This run uses the ASAP7 PDK with modified .lib files. The gates' delay, capacitance and power values were changed, so the results differ from those of the original ASAP7. The other PDK files (.lef, .gds, wire RC) are unchanged.

`src/rtl/uno_sched_if.sv`:
```
// Command-side interface of the uno_sched scheduler.
// The master (command issuer) drives the command fields and abort; the
// slave (scheduler) answers with cmd_rdy.
interface uno_sched_if #(
    parameter int CNT_BW = 8
);
    logic              cmd_vld;
    logic              cmd_rdy;
    logic [1:0]        cmd_op;
    logic [CNT_BW-1:0] cmd_len;
    logic              abort;

    modport master (
        output cmd_vld,
        output cmd_op,
        output cmd_len,
        output abort,
        input  cmd_rdy
    );

    modport slave (
        input  cmd_vld,
        input  cmd_op,
        input  cmd_len,
        input  abort,
        output cmd_rdy
    );
endinterface

```
`src/rtl/uno_sched.sv`:
```
// uno_sched: command scheduler for a PE array that runs either a gemm
// stream or a unary series (div/exp/log) evaluated in Horner order.
//
// A command (op, len) is accepted in IDLE, streams len weight/coefficient
// indices in RUN, waits ARR_DEP cycles in DRAIN for the array pipeline to
// empty, then pulses done for one cycle in DONE.
//
// Optional feature: define UNO_SCHED_PERF_EN to build a saturating
// busy-cycle counter on perf_cnt; without it perf_cnt is tied to zero.
module uno_sched #(
    parameter int CNT_BW  = 8,
    parameter int ARR_DEP = 16,
    parameter int PERF_BW = 32
) (
    input  logic               clk,
    input  logic               rst,
    uno_sched_if.slave         cmd,
    output logic [1:0]         gemm_uno,
    output logic               x_en,
    output logic               wc_vld,
    output logic [CNT_BW-1:0]  wc_idx,
    output logic               busy,
    output logic               done,
    output logic [PERF_BW-1:0] perf_cnt
);

    // Drain counter only needs to reach ARR_DEP-1; keep at least one bit.
    localparam int DW = (ARR_DEP > 1) ? $clog2(ARR_DEP) : 1;
    localparam logic [DW-1:0] DRAIN_LAST = DW'(ARR_DEP - 1);

    localparam logic [1:0] OP_GEMM = 2'b00;

    typedef enum logic [1:0] {
        IDLE,
        RUN,
        DRAIN,
        DONE
    } state_t;

    state_t state;
    state_t state_nxt;

    logic              accept;
    logic              run_last;
    logic              drain_last;
    logic              is_gemm;

    // rem counts the RUN cycles still to go (including the current one),
    // so a full-scale len never needs a counter value above len.
    logic [CNT_BW-1:0] rem_q;
    logic [CNT_BW-1:0] idx_q;
    logic              first_q;
    logic [DW-1:0]     drain_q;

    assign accept     = (state == IDLE) && cmd.cmd_vld;
    assign run_last   = (rem_q == CNT_BW'(1));
    assign drain_last = (drain_q == DRAIN_LAST);
    assign is_gemm    = (gemm_uno == OP_GEMM);

    // State register; reset lands directly in IDLE, dropping any command.
    always_ff @(posedge clk or posedge rst) begin
        if (rst) begin
            state <= IDLE;
        end else begin
            state <= state_nxt;
        end
    end

    // Next-state logic; abort wins over every other transition outside IDLE.
    always_comb begin
        state_nxt = state;
        case (state)
            IDLE: begin
                if (accept) begin
                    if (cmd.cmd_len == '0) begin
                        state_nxt = DONE;
                    end else begin
                        state_nxt = RUN;
                    end
                end
            end
            RUN: begin
                if (cmd.abort) begin
                    state_nxt = IDLE;
                end else if (run_last) begin
                    state_nxt = DRAIN;
                end
            end
            DRAIN: begin
                if (cmd.abort) begin
                    state_nxt = IDLE;
                end else if (drain_last) begin
                    state_nxt = DONE;
                end
            end
            DONE: begin
                state_nxt = IDLE;
            end
            default: begin
                state_nxt = IDLE;
            end
        endcase
    end

    // Command latch: mode is kept until the next accepted command, so the
    // array still sees the last mode while idle or after an abort.
    always_ff @(posedge clk or posedge rst) begin
        if (rst) begin
            gemm_uno <= OP_GEMM;
        end else if (accept) begin
            gemm_uno <= cmd.cmd_op;
        end
    end

    // RUN bookkeeping: remaining-cycle count, coefficient index and the
    // first-cycle marker used to feed operands once for unary series.
    always_ff @(posedge clk or posedge rst) begin
        if (rst) begin
            rem_q   <= '0;
            idx_q   <= '0;
            first_q <= 1'b0;
        end else if (accept) begin
            rem_q   <= cmd.cmd_len;
            first_q <= 1'b1;
            if (cmd.cmd_op == OP_GEMM || cmd.cmd_len == '0) begin
                idx_q <= '0;
            end else begin
                idx_q <= cmd.cmd_len - CNT_BW'(1);
            end
        end else if (state == RUN) begin
            first_q <= 1'b0;
            if (rem_q != '0) begin
                rem_q <= rem_q - CNT_BW'(1);
            end
            if (is_gemm) begin
                if (idx_q != '1) begin
                    idx_q <= idx_q + CNT_BW'(1);
                end
            end else begin
                if (idx_q != '0) begin
                    idx_q <= idx_q - CNT_BW'(1);
                end
            end
        end
    end

    // Drain timer: counts cycles spent in DRAIN, cleared everywhere else.
    always_ff @(posedge clk or posedge rst) begin
        if (rst) begin
            drain_q <= '0;
        end else if (state == DRAIN) begin
            drain_q <= drain_q + DW'(1);
        end else begin
            drain_q <= '0;
        end
    end

    // Outputs are decoded from the state so they change exactly on the
    // edges that move the FSM; done is masked by abort so an aborted DONE
    // cycle reports no completion.
    assign cmd.cmd_rdy = (state == IDLE);
    assign busy        = (state != IDLE);
    assign wc_vld      = (state == RUN);
    assign x_en        = (state == RUN) && (is_gemm || first_q);
    assign wc_idx      = (state == RUN) ? idx_q : '0;
    assign done        = (state == DONE) && !cmd.abort;

`ifdef UNO_SCHED_PERF_EN
    // Busy-cycle counter, saturating at all-ones; only reset clears it.
    always_ff @(posedge clk or posedge rst) begin
        if (rst) begin
            perf_cnt <= '0;
        end else if (busy && (perf_cnt != '1)) begin
            perf_cnt <= perf_cnt + PERF_BW'(1);
        end
    end
`else
    assign perf_cnt = '0;
`endif

endmodule

```
`src/flat_wrapper.sv`:
```
// flat-port wrapper written by rule: the top's interface ports become plain ports
module uno_sched_flat 
#(
    parameter int CNT_BW  = 8,
    parameter int ARR_DEP = 16,
    parameter int PERF_BW = 32
)
  (clk, rst, gemm_uno, x_en, wc_vld, wc_idx, busy, done, perf_cnt, cmd_cmd_vld, cmd_cmd_op, cmd_cmd_len, cmd_abort, cmd_cmd_rdy);
  uno_sched_if #(.CNT_BW(CNT_BW)) cmd_i ();
  input  logic clk;
  input  logic rst;
  output logic [1:0] gemm_uno;
  output logic x_en;
  output logic wc_vld;
  output logic [CNT_BW-1:0] wc_idx;
  output logic busy;
  output logic done;
  output logic [PERF_BW-1:0] perf_cnt;
  input wire logic [$bits(cmd_i.cmd_vld)-1:0] cmd_cmd_vld;
  input wire logic [$bits(cmd_i.cmd_op)-1:0] cmd_cmd_op;
  input wire logic [$bits(cmd_i.cmd_len)-1:0] cmd_cmd_len;
  input wire logic [$bits(cmd_i.abort)-1:0] cmd_abort;
  output wire logic [$bits(cmd_i.cmd_rdy)-1:0] cmd_cmd_rdy;
  assign cmd_i.cmd_vld = cmd_cmd_vld;
  assign cmd_i.cmd_op = cmd_cmd_op;
  assign cmd_i.cmd_len = cmd_cmd_len;
  assign cmd_i.abort = cmd_abort;
  assign cmd_cmd_rdy = cmd_i.cmd_rdy;
  uno_sched #(.CNT_BW(CNT_BW), .ARR_DEP(ARR_DEP), .PERF_BW(PERF_BW)) u_core (.clk(clk), .rst(rst), .cmd(cmd_i), .gemm_uno(gemm_uno), .x_en(x_en), .wc_vld(wc_vld), .wc_idx(wc_idx), .busy(busy), .done(done), .perf_cnt(perf_cnt));
endmodule
```
`config.mk`:
```
export PLATFORM = asap7
export DESIGN_NAME = uno_sched_flat
export DESIGN_NICKNAME = d
export VERILOG_FILES = /design/src/rtl/uno_sched_if.sv /design/src/rtl/uno_sched.sv /design/src/flat_wrapper.sv
export SDC_FILE = /design/constraint.sdc
export NUM_CORES = 1
export LEC_CHECK = 0
export BUFFER_PORTS_ARGS = -buffer_cell BUFx2_ASAP7_75t_R
export CAP_MARGIN = 15
export CORE_MARGIN = 1
export CORE_UTILIZATION = 54
export CORNER = WC
export CTS_CLUSTER_SIZE = 24
export DETAILED_ROUTE_END_ITERATION = 10
export GPL_TIMING_DRIVEN = 0
export PLACE_DENSITY_LB_ADDON = 0.3
export SETUP_SLACK_MARGIN = 15.0
export SLEW_MARGIN = 25
export SYNTH_ARGS = -nofsm -noshare
export SYNTH_HDL_FRONTEND = slang
export SYNTH_SLANG_ARGS = --single-unit
export WC_NLDM_LIB_FILES = /design/modified/asap7sc7p5t_AO_RVT_SS_nldm_211120.lib /design/modified/asap7sc7p5t_INVBUF_RVT_SS_nldm_220122.lib /design/modified/asap7sc7p5t_OA_RVT_SS_nldm_211120.lib /design/modified/asap7sc7p5t_SIMPLE_RVT_SS_nldm_211120.lib /design/modified/asap7sc7p5t_SEQ_RVT_SS_nldm_220123.lib
```
`constraint.sdc`:
```
# times in ps, capacitances in fF
create_clock -name clk -period 435 [get_ports clk]
set_clock_uncertainty 15 [all_clocks]
set_input_delay 21.75 -clock clk [delete_from_list [all_inputs] [get_ports clk]]
set_output_delay 21.75 -clock clk [all_outputs]
set_load 5 [all_outputs]
```
`asap7_excerpts/config.mk`:
```
# Excerpt of asap7/config.mk
# The design's config.mk overrides what is set with ?=.
export DONT_USE_CELLS          = *x1p*_ASAP7* *xp*_ASAP7*
export DONT_USE_CELLS          += SDF* ICG*
export MIN_ROUTING_LAYER       ?= M2
export MIN_CLK_ROUTING_LAYER   ?= M4
export MAX_ROUTING_LAYER       ?= M7
```
`asap7_excerpts/tech.lef`:
```
# Excerpt of asap7/lef/asap7_tech_1x_201209.lef
LAYER M2
  TYPE ROUTING ;
  DIRECTION HORIZONTAL ;
  WIDTH 0.018 ;
  PITCH 0.045 0.036 ;
END M2
LAYER M3
  TYPE ROUTING ;
  DIRECTION VERTICAL ;
  PITCH 0.036 ;
  WIDTH 0.018 ;
END M3
LAYER M4
  TYPE ROUTING ;
  DIRECTION HORIZONTAL ;
  PITCH 0.048 ;
  WIDTH 0.024 ;
END M4
LAYER M5
  TYPE ROUTING ;
  DIRECTION VERTICAL ;
  PITCH 0.048 ;
  WIDTH 0.024 ;
END M5
LAYER M6
  TYPE ROUTING ;
  DIRECTION HORIZONTAL ;
  PITCH 0.064 ;
  WIDTH 0.032 ;
END M6
LAYER M7
  TYPE ROUTING ;
  DIRECTION VERTICAL ;
  PITCH 0.064 ;
  WIDTH 0.032 ;
  TYPE ROUTING ;
  DIRECTION VERTICAL ;
END M7
# Excerpt of asap7/lef/asap7sc7p5t_28_R_1x_220121a.lef
SITE asap7sc7p5t
  CLASS CORE ;
  SIZE 0.054 BY 0.270 ;
END asap7sc7p5t
```
`asap7_excerpts/setRC.tcl`:
```
# Excerpt of asap7/setRC.tcl
# kohm/um and fF/um, for estimates until the routed wires are extracted.
set_layer_rc -layer M2 -resistance 4.62311E-02 -capacitance 1.84542E-01
set_layer_rc -layer M3 -resistance 3.63251E-02 -capacitance 1.53955E-01
set_layer_rc -layer M4 -resistance 2.03083E-02 -capacitance 1.89434E-01
set_layer_rc -layer M5 -resistance 1.93005E-02 -capacitance 1.71593E-01
set_layer_rc -layer M6 -resistance 1.18619E-02 -capacitance 1.76146E-01
set_layer_rc -layer M7 -resistance 1.25311E-02 -capacitance 1.47030E-01
set_wire_rc -signal -resistance 3.23151E-02 -capacitance 1.73323E-01
set_wire_rc -clock -resistance 5.13971E-02 -capacitance 1.44549E-01
```
`asap7_excerpts/modified/cells.lib`:
```
/* modified .lib: these are not the original PDK's values */
/* An excerpt, not the whole library; the values are the modified ones that the flow read. Cells:
   for some kinds of gate, the type with the most instances after synthesis of run 1. Some cells of
   the worst setup path after layout of run 1 are included. Delay tables are given for some arcs of
   that path, cut to the rows and columns near its slews and loads. Of an arc's conditions, only
   those that set its delay on the path are kept. The other tables are samples, cut to their first
   index points. Units and nominal conditions, the same in each file, are given once. Other cells,
   attributes and tables are omitted. */
/* /design/modified/asap7sc7p5t_AO_RVT_SS_nldm_211120.lib (modified) */
library (asap7sc7p5t_AO_RVT_SS_nldm_211120) {
  delay_model : table_lookup;
  capacitive_load_unit (1,ff);
  leakage_power_unit : "1pW";
  time_unit : "1ps";
  voltage_unit : "1V";
  nom_voltage : 0.63;
  lu_table_template (delay_template_7x7_x1) {
    variable_1 : input_net_transition;
    variable_2 : total_output_net_capacitance;
  }
  cell (AO21x1_ASAP7_75t_R) {
    area : 0.08748;
    leakage_power () {
      value : 989.253;
    }
    pin (Y) {
      direction : output;
      function : "(A1 * A2) + (B)";
      max_capacitance : 46.08;
      timing () {
        related_pin : "B";
        timing_sense : positive_unate;
        timing_type : combinational;
        when : "(!A1 * A2)";
        cell_fall (delay_template_7x7_x1) {
          index_1 ("10, 20");
          index_2 ("0.72, 1.44");
          values ( \
            "27.3475, 31.2296", \
            "29.3166, 33.2084" \
          );
        }
      }
    }
    pin (A1) {
      direction : input;
      capacitance : 0.45791;
    }
    pin (A2) {
      direction : input;
      capacitance : 0.470144;
    }
    pin (B) {
      direction : input;
      capacitance : 0.470935;
    }
  }
  cell (AO21x2_ASAP7_75t_R) {
    area : 0.10206;
    pin (Y) {
      direction : output;
      function : "(A1 * A2) + (B)";
      max_capacitance : 92.16;
      timing () {
        related_pin : "A2";
        timing_sense : positive_unate;
        timing_type : combinational;
        cell_fall (delay_template_7x7_x1) {
          index_1 ("5, 10, 20");
          index_2 ("1.44, 2.88");
          values ( \
            "30.162, 34.6208", \
            "31.1528, 35.5849", \
            "33.4497, 37.8948" \
          );
        }
      }
    }
    pin (A1) {
      direction : input;
      capacitance : 0.458308;
    }
    pin (A2) {
      direction : input;
      capacitance : 0.471421;
    }
    pin (B) {
      direction : input;
      capacitance : 0.471956;
    }
  }
}
/* /design/modified/asap7sc7p5t_INVBUF_RVT_SS_nldm_220122.lib (modified) */
library (asap7sc7p5t_INVBUF_RVT_SS_nldm_211120) {
  lu_table_template (delay_template_7x7_x1) {
    variable_1 : input_net_transition;
    variable_2 : total_output_net_capacitance;
  }
  power_lut_template (power_template_7x7_x1) {
    variable_1 : input_transition_time;
    variable_2 : total_output_net_capacitance;
  }
  cell (BUFx2_ASAP7_75t_R) {
    area : 0.0729;
    leakage_power () {
      value : 961.809;
    }
    pin (Y) {
      direction : output;
      function : "A";
      max_capacitance : 92.16;
      timing () {
        related_pin : "A";
        timing_sense : positive_unate;
        timing_type : combinational;
        cell_rise (delay_template_7x7_x1) {
          index_1 ("5, 10");
          index_2 ("1.44, 2.88");
          values ( \
            "14.4002, 17.5258", \
            "15.5195, 18.6591" \
          );
        }
      }
      internal_power () {
        related_pin : "A";
        rise_power (power_template_7x7_x1) {
          index_1 ("5, 10");
          index_2 ("1.44, 2.88, 5.76");
          values ( \
            "0.115025, 0.120264, 0.124364", \
            "0.113434, 0.118498, 0.122642" \
          );
        }
      }
    }
    pin (A) {
      direction : input;
      capacitance : 0.5065;
    }
  }
  cell (INVx1_ASAP7_75t_R) {
    area : 0.04374;
    leakage_power () {
      value : 410.152;
    }
    pin (Y) {
      direction : output;
      function : "!A";
      max_capacitance : 46.08;
    }
    pin (A) {
      direction : input;
      capacitance : 0.54404;
    }
  }
  cell (INVx2_ASAP7_75t_R) {
    area : 0.05832;
    pin (Y) {
      direction : output;
      function : "!A";
      max_capacitance : 92.16;
      timing () {
        related_pin : "A";
        timing_sense : negative_unate;
        timing_type : combinational;
        cell_fall (delay_template_7x7_x1) {
          index_1 ("40, 80, 160");
          index_2 ("5.76, 11.52");
          values ( \
            "27.4138, 39.6103", \
            "37.6767, 52.9325", \
            "51.5607, 73.209" \
          );
        }
      }
    }
    pin (A) {
      direction : input;
      capacitance : 1.0428;
    }
  }
}
/* /design/modified/asap7sc7p5t_OA_RVT_SS_nldm_211120.lib (modified) */
library (asap7sc7p5t_OA_RVT_SS_nldm_211120) {
  lu_table_template (delay_template_7x7_x1) {
    variable_1 : input_net_transition;
    variable_2 : total_output_net_capacitance;
  }
  cell (OA21x2_ASAP7_75t_R) {
    area : 0.10206;
    leakage_power () {
      value : 1048.19;
    }
    pin (Y) {
      direction : output;
      function : "(A1 * B) + (A2 * B)";
      max_capacitance : 92.16;
      timing () {
        related_pin : "A1";
        timing_sense : positive_unate;
        timing_type : combinational;
        cell_rise (delay_template_7x7_x1) {
          index_1 ("5, 10, 20");
          index_2 ("1.44, 2.88");
          values ( \
            "17.8164, 21.2397", \
            "18.7198, 22.1478", \
            "20.7566, 24.1683" \
          );
        }
      }
    }
    pin (A1) {
      direction : input;
      capacitance : 0.682297;
    }
    pin (A2) {
      direction : input;
      capacitance : 0.722089;
    }
    pin (B) {
      direction : input;
      capacitance : 0.707039;
    }
  }
}
/* /design/modified/asap7sc7p5t_SIMPLE_RVT_SS_nldm_211120.lib (modified) */
library (asap7sc7p5t_SIMPLE_RVT_SS_nldm_211120) {
  lu_table_template (delay_template_7x7_x1) {
    variable_1 : input_net_transition;
    variable_2 : total_output_net_capacitance;
  }
  power_lut_template (power_template_7x7_x1) {
    variable_1 : input_transition_time;
    variable_2 : total_output_net_capacitance;
  }
  cell (AND3x1_ASAP7_75t_R) {
    area : 0.08748;
    leakage_power () {
      value : 799.134;
    }
    pin (Y) {
      direction : output;
      function : "(A * B * C)";
      max_capacitance : 46.08;
    }
    pin (A) {
      direction : input;
      capacitance : 0.718755;
    }
    pin (B) {
      direction : input;
      capacitance : 0.669584;
    }
    pin (C) {
      direction : input;
      capacitance : 0.668549;
    }
  }
  cell (AND4x1_ASAP7_75t_R) {
    area : 0.10206;
    pin (Y) {
      direction : output;
      function : "(A * B * C * D)";
      max_capacitance : 46.08;
      timing () {
        related_pin : "C";
        timing_sense : positive_unate;
        timing_type : combinational;
        cell_fall (delay_template_7x7_x1) {
          index_1 ("10, 20, 40");
          index_2 ("0.72, 1.44");
          values ( \
            "19.2278, 22.4411", \
            "22.1055, 25.3301", \
            "27.286, 30.5288" \
          );
        }
      }
    }
    pin (A) {
      direction : input;
      capacitance : 0.72451;
    }
    pin (B) {
      direction : input;
      capacitance : 0.669333;
    }
    pin (C) {
      direction : input;
      capacitance : 0.664575;
    }
    pin (D) {
      direction : input;
      capacitance : 0.68969;
    }
  }
  cell (FAx1_ASAP7_75t_R) {
    area : 0.20412;
    leakage_power () {
      value : 1322.07;
    }
    pin (CON) {
      direction : output;
      function : "(!A * !B) + (!A * !CI) + (!B * !CI)";
      max_capacitance : 46.08;
      timing () {
        related_pin : "CI";
        timing_sense : negative_unate;
        timing_type : combinational;
        when : "(!A * B)";
        cell_rise (delay_template_7x7_x1) {
          index_1 ("40, 80");
          index_2 ("1.44, 2.88, 5.76");
          values ( \
            "38.5078, 53.7728, 83.5547", \
            "48.7153, 63.8176, 93.8831" \
          );
        }
      }
    }
    pin (SN) {
      direction : output;
      function : "(A * B * !CI) + (A * !B * CI) + (!A * B * CI) + (!A * !B * !CI)";
      max_capacitance : 46.08;
    }
    pin (A) {
      direction : input;
      capacitance : 1.83275;
    }
    pin (B) {
      direction : input;
      capacitance : 2.00535;
    }
    pin (CI) {
      direction : input;
      capacitance : 1.52175;
    }
  }
  cell (NAND2x1_ASAP7_75t_R) {
    area : 0.08748;
    leakage_power () {
      value : 795.522;
    }
    pin (Y) {
      direction : output;
      function : "(!A) + (!B)";
      max_capacitance : 46.08;
      timing () {
        related_pin : "A";
        timing_sense : negative_unate;
        timing_type : combinational;
        cell_rise (delay_template_7x7_x1) {
          index_1 ("20, 40");
          index_2 ("5.76, 11.52");
          values ( \
            "43.5705, 73.8077", \
            "49.4893, 79.8158" \
          );
        }
      }
    }
    pin (A) {
      direction : input;
      capacitance : 1.00814;
    }
    pin (B) {
      direction : input;
      capacitance : 1.00764;
    }
  }
  cell (NOR2x1_ASAP7_75t_R) {
    area : 0.08748;
    leakage_power () {
      value : 879.144;
    }
    pin (Y) {
      direction : output;
      function : "(!A * !B)";
      max_capacitance : 46.08;
      timing () {
        related_pin : "A";
        timing_sense : negative_unate;
        timing_type : combinational;
        cell_rise (delay_template_7x7_x1) {
          index_1 ("5, 10");
          index_2 ("0.72, 1.44");
          values ( \
            "7.1118, 9.48335", \
            "7.94417, 10.3333" \
          );
        }
      }
    }
    pin (A) {
      direction : input;
      capacitance : 1.19406;
    }
    pin (B) {
      direction : input;
      capacitance : 1.21368;
    }
  }
  cell (OR3x1_ASAP7_75t_R) {
    area : 0.08748;
    leakage_power () {
      value : 1033.5;
    }
    pin (Y) {
      direction : output;
      function : "(A) + (B) + (C)";
      max_capacitance : 46.08;
      timing () {
        related_pin : "A";
        timing_sense : positive_unate;
        timing_type : combinational;
        cell_rise (delay_template_7x7_x1) {
          index_1 ("5, 10, 20");
          index_2 ("0.72, 1.44, 2.88");
          values ( \
            "17.5182, 21.9562, 30.4603", \
            "19.1064, 23.5662, 32.1104", \
            "22.2735, 26.7097, 35.1568" \
          );
        }
      }
    }
    pin (A) {
      direction : input;
      capacitance : 0.67549;
    }
    pin (B) {
      direction : input;
      capacitance : 0.628411;
    }
    pin (C) {
      direction : input;
      capacitance : 0.629052;
    }
  }
  cell (TIEHIx1_ASAP7_75t_R) {
    area : 0.04374;
    leakage_power () {
      value : 1.02695;
    }
    pin (H) {
      direction : output;
      function : "1";
    }
  }
  cell (XNOR2x2_ASAP7_75t_R) {
    area : 0.16038;
    leakage_power () {
      value : 2722.37;
    }
    pin (Y) {
      direction : output;
      function : "(A * B) + (!A * !B)";
      max_capacitance : 92.16;
      timing () {
        related_pin : "A";
        timing_sense : positive_unate;
        timing_type : combinational;
        when : "B";
        cell_rise (delay_template_7x7_x1) {
          index_1 ("5, 10");
          index_2 ("1.44, 2.88, 5.76");
          values ( \
            "25.7807, 30.5386, 38.7593", \
            "26.8506, 31.6102, 39.8317" \
          );
        }
      }
      internal_power () {
        related_pin : "B";
        when : "!A";
        rise_power (power_template_7x7_x1) {
          index_1 ("5, 10, 20");
          index_2 ("1.44, 2.88, 5.76");
          values ( \
            "0.383337, 0.388807, 0.394101", \
            "0.37983, 0.385184, 0.390498", \
            "0.376369, 0.381755, 0.387096" \
          );
        }
      }
    }
    pin (A) {
      direction : input;
      capacitance : 0.929257;
    }
    pin (B) {
      direction : input;
      capacitance : 0.884555;
    }
  }
}
/* /design/modified/asap7sc7p5t_SEQ_RVT_SS_nldm_220123.lib (modified) */
library (asap7sc7p5t_SEQ_RVT_SS_nldm_220123) {
  lu_table_template (delay_template_7x7) {
    variable_1 : input_net_transition;
    variable_2 : total_output_net_capacitance;
  }
  power_lut_template (passive_power_template_7x1) {
    variable_1 : input_transition_time;
  }
  cell (DFFASRHQNx1_ASAP7_75t_R) {
    area : 0.37908;
    leakage_power () {
      value : 1801.98;
    }
    pin (QN) {
      direction : output;
      function : "IQN";
      max_capacitance : 46.08;
      timing () {
        related_pin : "CLK";
        timing_sense : non_unate;
        timing_type : rising_edge;
        cell_fall (delay_template_7x7) {
          index_1 ("40, 80");
          index_2 ("1.44, 2.88");
          values ( \
            "65.3658, 74.4621", \
            "72.439, 81.536" \
          );
        }
      }
    }
    pin (CLK) {
      direction : input;
      capacitance : 0.381904;
      internal_power () {
        when : "(!D * !RESETN * !SETN * !QN)";
        rise_power (passive_power_template_7x1) {
          index_1 ("5, 10, 20");
          values ( \
            "0.210145, 0.208589, 0.206124" \
          );
        }
      }
    }
    pin (D) {
      direction : input;
      capacitance : 0.464474;
    }
    pin (RESETN) {
      direction : input;
      capacitance : 0.619542;
    }
    pin (SETN) {
      direction : input;
      capacitance : 0.903241;
    }
    ff (IQN,IQNN) {
      clear : "!SETN";
      clocked_on : "CLK";
      next_state : "!D";
      preset : "!RESETN";
    }
  }
}
```
The following results are with the modified .lib, not the original.
# Cells and area after synthesis of run 1, for the excerpt's cell types
synth_cell_usage:
  columns: ["cell", "n", "total_area_um2"]
  rows:
  - ["BUFx2", 39, 2.843]
  - ["DFFASRHQNx1", 25, 9.477]
  - ["INVx1", 23, 1.006]
  - ["AND3x1", 16, 1.400]
  - ["AO21x1", 13, 1.137]
  - ["OR3x1", 11, 0.962]
  - ["XNOR2x2", 9, 1.443]
  - ["AND4x1", 9, 0.919]
  - ["NAND2x1", 9, 0.787]
  - ["OA21x2", 7, 0.714]
  - ["NOR2x1", 5, 0.437]
  - ["AO21x2", 3, 0.306]
  - ["FAx1", 1, 0.204]
  - ["INVx2", 1, 0.058]
  - ["TIEHIx1", 1, 0.044]
  - ["types not in the excerpt (20)", 62, 7.275]
  - ["all cells", 234, 29.014]

# Cell delays on the worst setup path of the routed design of run 1
# Loads are pin plus wire capacitance. Wire resistance can move a delay away from a plain table lookup.
layout_launch:
  path_type: "flip-flop to flip-flop"
  launch_clock_arrival_ps: 43.9
layout_arcs:
  columns: ["cell", "arc", "edges", "wire_delay_in_ps", "input_slew_ps", "load_cap_fF", "cell_delay_ps"]
  rows:
  - ["DFFASRHQNx1", "CLK->QN", "rise->fall", 0.0, 40.8, 1.84, 67.9]
  - ["NAND2x1", "A->Y", "fall->rise", 0.2, 31.9, 6.87, 52.3]
  - ["INVx2", "A->Y", "rise->fall", 1.4, 92.4, 6.96, 42.9]
  - ["FAx1", "CI->CON", "fall->rise", 0.8, 49.9, 2.91, 56.5]
  - ["INVx1", "A->Y", "rise->fall", 0.2, 93.7, 1.32, 28.5]
  - ["AND4x1", "C->Y", "fall->fall", 0.1, 30.5, 0.59, 24.2]
  - ["AO21x1", "B->Y", "fall->fall", 0.1, 10.1, 1.39, 30.9]
  - ["AO32x1", "A3->Y", "fall->fall", 0.1, 19.3, 0.56, 39.6]
  - ["AO21x2", "A2->Y", "fall->fall", 0.0, 14.3, 0.50, 29.2]
layout_capture:
  arrival_time_ps: 418.9
  required_ps: 464.3
  slack_ps: 45.4

The following results are with the modified .lib, not the original.
==> results of run 1 <==
-- power by group through the flow --
stage	combinational (mW)	clock [mW]	sequential, mW
2_1_floorplan	0.139	0	0.0934
3_3_place_gp	0.158	0	0.0961
3_5_place_dp	0.159	0	0.0967
4_1_cts	0.161	0.0225	0.0951
5_1_grt	0.168	0.0243	0.0973
6_report	0.162	0.0224	0.0955
-- logic make-up (layout without fill, tap and decap cells) --
| logic type | count (synthesis) | count (layout) | synth area share |
|---|---|---|---|
| and+or+nand+nor | 76 | 76 | 0.247 |
| xor gates and xnor gates | 12 | 12 | 0.0663 |
| buffers and inverters | 66 | 109 | 0.146 |
| AOI/OAI and AO/OA | 52 | 52 | 0.204 |
| other | 2 | 57 | 0.00302 |
| DFF | 25 | 25 | 0.327 |
| adders and majority gates | 1 | 1 | 0.00704 |
-- layer usage --
layer / up-vias / track usage / share of wire
M6: 0 / 0 / 0
M7: - / 0 / 0
M4: 30 / 0.0295 / 0.13
M3: 178 / 0.172 / 0.48
M5: 0 / 0.0255 / 0.035
M2: 1226 / 0.186 / 0.35
M1: 923 / - / -
-- final cells by class --
type	count	area, um2
plain buffers	42	3.16
repair buffers	39	2.84
clock inverters	1	0.0875
clock buffers	3	0.219
fillers	295	15.1
inverters	24	1.08
flip-flops and latches	25	9.48
multi-input cells	141	15.2
well taps	52	1.52
tie cells	57	2.49
-- flip-flops by register name (all words and copies together), names as in the netlist --
name	count
u_core.rem_q	8
u_core.idx_q	8
u_core.state	2
u_core.first_q	1
u_core.drain_q	4
u_core.gemm_uno	2
-- layout by cell type (no fill, tap or decap), types with 5 or more instances in the layout --
master,instances
BUFx2,81
TIELOx1,32
DFFASRHQNx1,25
TIEHIx1,25
INVx1,22
AND3x1,16
AO21x1,13
OR3x1,11
NAND2x1,9
AND4x1,9
AND2x2,9
XNOR2x2,9
AO32x1,8
OA21x2,7
OAI21x1,6
NOR2x1,5
AOI211x1,5
OR2x2,5
-- timing repair --
| action | CTS | global route |
|---|---|---|
| hold buffers | 12 | 0 |
| gates resized for setup | 0 | 0 |
| hold endpoints to repair | 31 | 0 |
-- worst max path at each step --
stage,startpoint,end,slack (ps),depth (start not counted)
after floorplan,u_core.gemm_uno[1]$_DFFE_PP0P_,u_core.idx_q[4]$_DFFE_PP0P_,81,8
after global placement,u_core.gemm_uno[1]$_DFFE_PP0P_,u_core.idx_q[4]$_DFFE_PP0P_,59,8
after detailed placement,u_core.gemm_uno[1]$_DFFE_PP0P_,u_core.idx_q[4]$_DFFE_PP0P_,49,8
after CTS,u_core.gemm_uno[1]$_DFFE_PP0P_,u_core.idx_q[4]$_DFFE_PP0P_,49,8
after global routing,u_core.gemm_uno[1]$_DFFE_PP0P_,u_core.idx_q[4]$_DFFE_PP0P_,37,8
final,u_core.gemm_uno[1]$_DFFE_PP0P_,u_core.idx_q[4]$_DFFE_PP0P_,45,8
-- critical path: stages, from the launching register on --
cell and delay, ps:
DFFASRHQNx1 68, NAND2x1 52, INVx2 43, FAx1 57, INVx1 29, AND4x1 24
AO21x1 31, AO32x1 40, AO21x2 29
-- metrics by stage --
stage                     instance area [um2]  worst slack [ps]
final                                    36.1              45.4
after global routing                     36.1              37.0
after CTS                                36.1              48.8
after detailed placement                 34.9              49.2
after global placement                   34.9              58.8
after floorplan                          31.4              81.4
==> results.ini, run 1 <==
[status]
status = completed

[power]
power.leakage_nw = 212
intPower_mw = 0.149
seqPwrFrac = 0.342
total_power_mw = 0.280
power_frac_comb = 0.578
clkPwrFrac = 0.080
ir_drop_uv = 1780
powerDensity_nw_per_um2 = 7740
p_sw_frac = 0.465
switching_power_mw = 0.130

[sta]
slew_headroom = 0.574
period_share = 0.896
fin_setup_tns_ps = 0
hold_slack_ps = 1.72
max_freq_mhz = 2570
worstMarginPinSlew_ps = 136
period_minus_slack_ps = 390
rsz0062_at_grt = false
final_hold_viol_count = 0
slew_violations = 0
setup_violations = 0

[die]
core_um2 = 51.2
ios = 61
row_count = 26
die_h_um = 9.33
initial_core_util = 0.567
fp.dieW_um = 9.33
die_area_um2 = 87.0

[route]
num_vias = 2357
wl_m3_um = 285
drc = 0
m2_length_um = 210
ant_nets = 0
wl_per_cell_um = 1.55
vias_per_cell = 6.14
dr.pass1.iters = 4
wl_m4_um = 76
drt_iter0_drc = 80
routed_wl_um = 594

[logic_synthesis]
yosys.area.top_type = DFFASRHQNx1
synthCells = 234
synthFlopType = DFFASRHQNx1
synthDistinctLibCells = 35
synthTopCellsByCount = BUFx2 (39), DFFASRHQNx1 (25), INVx1 (23)
synthTopCellsByArea = DFFASRHQNx1 (33%), BUFx2 (9.8%), XNOR2x2 (5.0%), AND3x1 (4.8%), AO21x1 (3.9%)
synth_seq_area_share = 0.327
syn_avg_cell_area_um2 = 0.124
ys_ff_latch = 25
yosysMostFrequentCell = BUFx2
syn_area_um2 = 29.0
synth-warning-count = 1
synthDominantCellAreaShare = 0.327
async_reset_ff_frac = 1.00

[setup_path]
ff2ff_setup_slack_ps = 45
worst_ep_required_time_ps = 464
endpoint_kind = flop
path_class = flop to flop
worst_setup_path_start_kind = flop
rr_startpoint = u_core.gemm_uno[1]$_DFFE_PP0P_
cp_data_arrival_time_ps = 419
path_max_fanout = 8
r2r_cells = 8
worstReg2RegEnd = u_core.idx_q[4]$_DFFE_PP0P_

[placement]
placedCellCount = 368
gp_congestion = 0.536
dpl.hpwl_um = 467
io_buffers = 27

[clock_network]
cts_buffers = 3
cts_tree = done
cts.clk_slew.worst_paths_ps = 41
cts_htree_levels = 1
postCtsSetupBuffers = 0
root_buffer = BUFx2
clock-sinks = 25
cts.path.max_buffers = 2
clock_latency_ps = 44

[global_routing]
grt_pass1_vias = 2166
grt_pass1_wl_um = 970
grt_max_degree = 26
track_usage = 0.0847
grt.overflow.total = 0

[worst_hold_path]
hold_depth = 4
worstHoldEndpoint = u_core.idx_q[2]$_DFFE_PP0P_
hold_path.class = primary input to flop
min-delay-start = cmd_cmd_len[2]

[finish]
layout-drive-gt1-share = 0.392
num_antenna_cells = 0
nets = 348
area_growth_pct = 24.4
fin_cells = 384
final_util = 0.705

[run]
cap_violations = 0

Power figures use the tool's default switching activity.
==> run 2: changes to the inputs <==
==> constraint.sdc (replaced) <==
# times in ps, capacitances in fF
create_clock -name clk -period 435 [get_ports clk]
set_clock_uncertainty 15 [all_clocks]
set_input_delay 43.5 -clock clk [delete_from_list [all_inputs] [get_ports clk]]
set_output_delay 43.5 -clock clk [all_outputs]
set_load 5 [all_outputs]
The following results are with the modified .lib, not the original.
==> run 2 against run 1 <==
First-iteration DRC count decreased by 14%. Clock-buffer cell count unchanged. Critical path type unchanged. Critical endpoint unchanged. Sequential power about the same.
==> results.ini, run 2 (synthesized netlist as in run 1, its figures left out) <==
[setup_path]
path_max_fanout = 8  ; unchanged
crit_family = compound AO/OA/AOI/OAI gates
cp_data_arrival_time_ps = 418  ; about the same
path_cells = NAND2x1 > INVx2 > FAx1 > INVx1 > AND4x1 > AO21x1 > AO32x1 > AO21x2
critPathMaxStageDelay_ps = 68  ; about the same
worstReg2RegEnd = u_core.idx_q[4]$_DFFE_PP0P_
worst_ep_required_time_ps = 464  ; about the same
cp_slowest_cell = DFFASRHQNx1
path_class = flop to flop
rr_startpoint = u_core.gemm_uno[1]$_DFFE_PP0P_
endpoint_kind = flop
r2r_cells = 8  ; unchanged
timing.critical_path.from = u_core.gemm_uno[1]$_DFFE_PP0P_
path_buf_inv = 2  ; unchanged
ff2ff_setup_slack_ps = 46  ; about the same
worst_setup_path_start_kind = flop

[finish]
fillCellCount = 300  ; +1.7%
seq_area_um2 = 9.48  ; unchanged
reg_top3 = u_core.idx_q (8), u_core.rem_q (8), u_core.drain_q (4)
fin_cells = 375  ; -2.3%
area_growth_pct = 22.2
layout-drive-gt1-share = 0.375  ; -0.0170
multiInputGateArea_um2 = 15.2  ; unchanged
final_common_cell = BUFx2
num_antenna_cells = 0  ; unchanged
layout_common_cells = BUFx2 (72), TIELOx1 (32), DFFASRHQNx1 (25), TIEHIx1 (25), INVx1 (22)
nets = 339  ; -2.6%

[global_routing]
grt_max_degree = 26  ; unchanged
grt_pass1_wl_um = 949  ; -2.2%
grt.overflow.total = 0  ; unchanged
grt_pass1_vias = 2112  ; -2.5%
track_usage = 0.0828  ; -0.00190

[sta]
worstMarginPinSlew_ps = 135  ; -0.886 ps
max_freq_mhz = 2570  ; about the same
fin_setup_tns_ps = 0  ; unchanged
period_minus_slack_ps = 389  ; -0.363 ps
hold_slack_ps = 4.15  ; +2.43 ps
slew_violations = 0  ; unchanged
slew_headroom = 0.577  ; +0.00277
setup_violations = 0  ; unchanged
rsz0062_at_grt = false
final_hold_viol_count = 0  ; unchanged
period_share = 0.895  ; about the same

[die]
die_area_um2 = 87.0  ; unchanged
initial_core_util = 0.567  ; unchanged
die_h_um = 9.33  ; unchanged
ios = 61  ; unchanged
row_count = 26  ; unchanged
core_um2 = 51.2  ; unchanged
fp.dieW_um = 9.33  ; unchanged

[power]
ir_drop_uv = 1790  ; +0.22%
powerDensity_nw_per_um2 = 7850  ; +1.4%
power.leakage_nw = 207  ; -2.0%
total_power_mw = 0.278  ; -0.41%

[worst_hold_path]
hold_path.class = primary input to flop
hold_depth = 3  ; -1
min-delay-start = cmd_cmd_len[0]
worstHoldEndpoint = u_core.idx_q[0]$_DFFE_PP0P_

[clock_network]
cts_htree_levels = 1  ; unchanged
cts_tree = done
clock_latency_ps = 44  ; about the same
hold_buffers = 2  ; -10
root_buffer = BUFx2
cts_buffers = 3  ; unchanged
ctsResizeCount = 0  ; unchanged
cts.clk_slew.worst_paths_ps = 41  ; about the same
clock-sinks = 25  ; unchanged
cts.path.max_buffers = 2  ; unchanged
postCtsSetupBuffers = 0  ; unchanged

[route]
routed_wl_um = 580  ; -2.4%
ant_nets = 0  ; unchanged
drc = 0  ; unchanged
dr.pass1.iters = 4  ; unchanged
vias_per_cell = 6.11  ; -0.51%
num_vias = 2290  ; -2.8%
wl_per_cell_um = 1.55  ; about the same
drt_iter0_drc = 69  ; -14%

[placement]
placedCellCount = 368  ; unchanged
dpl.hpwl_um = 467  ; unchanged
io_buffers = 27  ; unchanged
gp_congestion = 0.536  ; unchanged

[run]
cap_violations = 0  ; unchanged

[status]
status = completed

-- run 2: area by class of cell --
class,count,area share
buffer,42,0.0893
clock buffer,3,0.00617
clock inverter,1,0.00247
inverter,24,0.0304
multi-input combinational,141,0.429
sequential,25,0.267
tap,52,0.0428
tie,57,0.0703
timing repair buffer,30,0.0617
-- run 2: report_power, final --
part / total, mW / internal (mW) / switching, mW
clock network: 0.0222 / 0.00583 / 0.0163
logic: 0.161 / 0.0721 / 0.0883
registers: 0.0956 / 0.0707 / 0.0248
total: 0.278 / 0.149 / 0.129
-- run 2: metrics by stage --
stage	instance area, um2	setup WS [ps]	util
after floorplan	31.4	81.4	-
after detailed placement	34.9	49.2	0.682
final	35.4	45.7	0.693
after CTS	35.4	48.8	0.691
after global routing	35.4	37.0	0.693
after global placement	34.9	58.8	0.682
-- run 2: worst max path at each step --
stage,to,slack [ps],cells past startpoint
6_report,u_core.idx_q[4]$_DFFE_PP0P_,46,8
5_1_grt,u_core.idx_q[4]$_DFFE_PP0P_,37,8
4_1_cts,u_core.idx_q[4]$_DFFE_PP0P_,49,8
3_5_place_dp,u_core.idx_q[4]$_DFFE_PP0P_,49,8
3_3_place_gp,u_core.idx_q[4]$_DFFE_PP0P_,59,8
2_1_floorplan,u_core.idx_q[4]$_DFFE_PP0P_,81,8
-- run 2: per-layer routing --
| metal | global-route usage | routed length [um] | vias to the layer above |
|---|---|---|---|
| M7 | 0 | 0 | - |
| M6 | 0 | 0 | 0 |
| M5 | 0.0255 | 22 | 0 |
| M4 | 0.0305 | 70 | 29 |
| M3 | 0.165 | 275 | 162 |
| M2 | 0.183 | 211 | 1194 |
| M1 | - | - | 905 |
-- run 2: worst min-delay path, stage by stage --
cell,delay [ps]
BUFx6f,12
OAI22x1,7
OA21x2,20
==> run 3: changes to the inputs <==
--- a/config.mk
+++ b/config.mk
@@ -5,8 +5,10 @@
 export SDC_FILE = /design/constraint.sdc
 export NUM_CORES = 1
 export LEC_CHECK = 0
+export ABC_CLOCK_PERIOD_IN_PS = 435
 export BUFFER_PORTS_ARGS = -buffer_cell BUFx2_ASAP7_75t_R
 export CAP_MARGIN = 15
+export CORE_ASPECT_RATIO = 2
 export CORE_MARGIN = 1
 export CORE_UTILIZATION = 54
 export CORNER = WC
The following results are with the modified .lib, not the original.
==> run 3 against run 2 <==
Wire length shrank 1.0%. Worst hold slack gained 2.8 ps. Die area grew 2.0%. Critical path depth is the same. Non-clock buffer count is the same. Cell area grew 2.0%. Sequential power is essentially flat. Largest cell class unchanged. Highest routed layer unchanged.
==> results.ini, run 3 (synthesized netlist as in run 1, its figures left out) <==
[power]
intPower_mw = 0.149  ; about the same
p_sw_frac = 0.464  ; -0.000725
ir_drop_uv = 3070  ; +72%
powerDensity_nw_per_um2 = 7690  ; -2.0%
switching_power_mw = 0.129  ; -0.26%
power_frac_comb = 0.579  ; +0.002
seqPwrFrac = 0.344  ; about the same
power.leakage_nw = 207  ; unchanged
clkPwrFrac = 0.077  ; -0.003

[die]
fp.dieW_um = 7.18  ; -23%
die_h_um = 12.4  ; +33%
die_area_um2 = 88.8  ; +2.0%
row_count = 38  ; +46%
core_um2 = 52.6  ; +2.8%
initial_core_util = 0.551  ; -0.0157
ios = 61  ; unchanged

[global_routing]
grt_max_degree = 26  ; unchanged
grt.overflow.total = 0  ; unchanged
grt_busiest_layer = M3
grt_use_m2 = 0.153  ; -0.0300
grt_pass1_wl_um = 933  ; -1.7%
grtUsagem4 = 0.0248  ; -0.00571
track_usage = 0.0796  ; -0.00322
grt_pass1_vias = 2188  ; +3.6%
use_m3 = 0.177  ; +0.0116

[clock_network]
cts.clk_slew.worst_paths_ps = 39  ; about the same
cts_htree_levels = 1  ; unchanged
cts_tree = done
clock_latency_ps = 43  ; about the same
clock-sinks = 25  ; unchanged
root_buffer = BUFx2
ctsResizeCount = 0  ; unchanged
cts_buffers = 3  ; unchanged
cts.path.max_buffers = 2  ; unchanged

[worst_hold_path]
hold_path.class = primary input to flop

[route]
drc = 0  ; unchanged
num_vias = 2316  ; +1.1%
dr.pass1.iters = 2  ; -2
wl_per_cell_um = 1.44  ; -7.0%
vias_per_cell = 5.80  ; -4.9%
ant_nets = 0  ; unchanged
drt_iter0_drc = 25  ; -64%
routed_wl_um = 574  ; -1.0%

[finish]
num_antenna_cells = 0  ; unchanged
reg_top3 = u_core.idx_q (8), u_core.rem_q (8), u_core.drain_q (4)
layout_common_cells = BUFx2 (72), TIELOx1 (32), DFFASRHQNx1 (25), TIEHIx1 (25), INVx1 (22)
nets = 339  ; unchanged
final_common_cell = BUFx2
layout-drive-gt1-share = 0.375  ; unchanged
area_growth_pct = 24.6

[setup_path]
path_class = flop to flop
path_max_fanout = 8  ; unchanged
path_buf_inv = 2  ; unchanged
path_cells = NAND2x1 > INVx2 > FAx1 > INVx1 > AND4x1 > AO21x1 > AO32x1 > AO21x2
critPathMaxStageDelay_ps = 67  ; about the same
worst_ep_required_time_ps = 458  ; -6 ps
cp_slowest_cell = DFFASRHQNx1
endpoint_kind = flop
worst_setup_path_start_kind = flop
crit_family = compound AO/OA/AOI/OAI gates
cp_data_arrival_time_ps = 417  ; -2 ps

[status]
status = completed

[placement]
dpl.hpwl_um = 479  ; +2.7%
gp_congestion = 0.539  ; +0.43%
io_buffers = 27  ; unchanged

[sta]
fin_setup_tns_ps = 0  ; unchanged
slew_violations = 0  ; unchanged
final_hold_viol_count = 0  ; unchanged
max_freq_mhz = 2540  ; -1.1%
period_minus_slack_ps = 394  ; +4.46 ps
slew_headroom = 0.582  ; +0.00509
worstMarginPinSlew_ps = 134  ; -1.63 ps
setup_violations = 0  ; unchanged
hold_slack_ps = 6.99  ; +2.85 ps
period_share = 0.905  ; +0.0102
rsz0062_at_grt = false

[run]
cap_violations = 0  ; unchanged

[run 3: cell counts in the layout (fill, tap and decap cells not counted)]
No cell type changed its count.
[run 3: worst register-to-register path, stage delays in order (launching register included)]
cell,delay (ps)
DFFASRHQNx1,67
NAND2x1,54
INVx2,44
FAx1,57
INVx1,27
AND4x1,24
AO21x1,31
AO32x1,40
AO21x2,30
[run 3: repair_timing]
action / CTS / global route
hold endpoints to repair: 2 / 1
setup buffers: 0 / 0
hold buffers: 2 / 1
[run 3: layer usage]
layer,vias to the layer above,part of all wire,routed length (um)
M1,905,-,-
M3,180,0.52,300
M6,0,0,0
M2,1191,0.31,177
M5,0,0.057,33
M7,-,0,0
M4,40,0.11,63
[run 3: final cells by class]
type / count / area (um2)
Inverter: 24 / 1.08
Buffer: 42 / 3.16
Tie cell: 57 / 2.49
Tap cell: 76 / 2.22
Multi-Input combinational cell: 141 / 15.2
Fill cell: 311 / 16.5
Clock inverter: 1 / 0.0875
Sequential cell: 25 / 9.48
Timing Repair Buffer: 30 / 2.19
Clock buffer: 3 / 0.219
[run 3: worst paths after layout]
path	from	to	slack (ps)	cells past startpoint
min in group asynchronous	rst	u_core.drain_q[1]$_DFF_PP0_	15	2
hold / removal	cmd_cmd_len[0]	u_core.idx_q[0]$_DFFE_PP0P_	7	3
setup / recovery	u_core.gemm_uno[1]$_DFFE_PP0P_	u_core.idx_q[4]$_DFFE_PP0P_	41	8
setup reg to reg	u_core.gemm_uno[1]$_DFFE_PP0P_	u_core.idx_q[4]$_DFFE_PP0P_	41	8
hold reg to reg	u_core.rem_q[7]$_DFFE_PP0P_	u_core.rem_q[7]$_DFFE_PP0P_	48	2
max in group asynchronous	rst	u_core.idx_q[1]$_DFFE_PP0P_	356	2
[run 3: stage by stage]
stage	worst slack, ps	cell area [um2]	power, mW	util	cells
2_1_floorplan	81.4	31.4	0.232	-	289
3_3_place_gp	54.3	35.6	0.254	0.676	392
3_5_place_dp	49.9	35.6	0.256	0.677	392
4_1_cts	43.9	36.1	0.278	0.685	398
5_1_grt	23.6	36.1	0.288	0.687	399
6_report	41.3	36.1	0.278	0.687	399
[run 3: power by group through the flow]
stage	logic [mW]	registers, mW	clock network [mW]
6_report	0.161	0.0956	0.0214
5_1_grt	0.168	0.0970	0.0232
4_1_cts	0.160	0.0954	0.0218
3_5_place_dp	0.159	0.0968	0
3_3_place_gp	0.158	0.0962	0
2_1_floorplan	0.139	0.0934	0
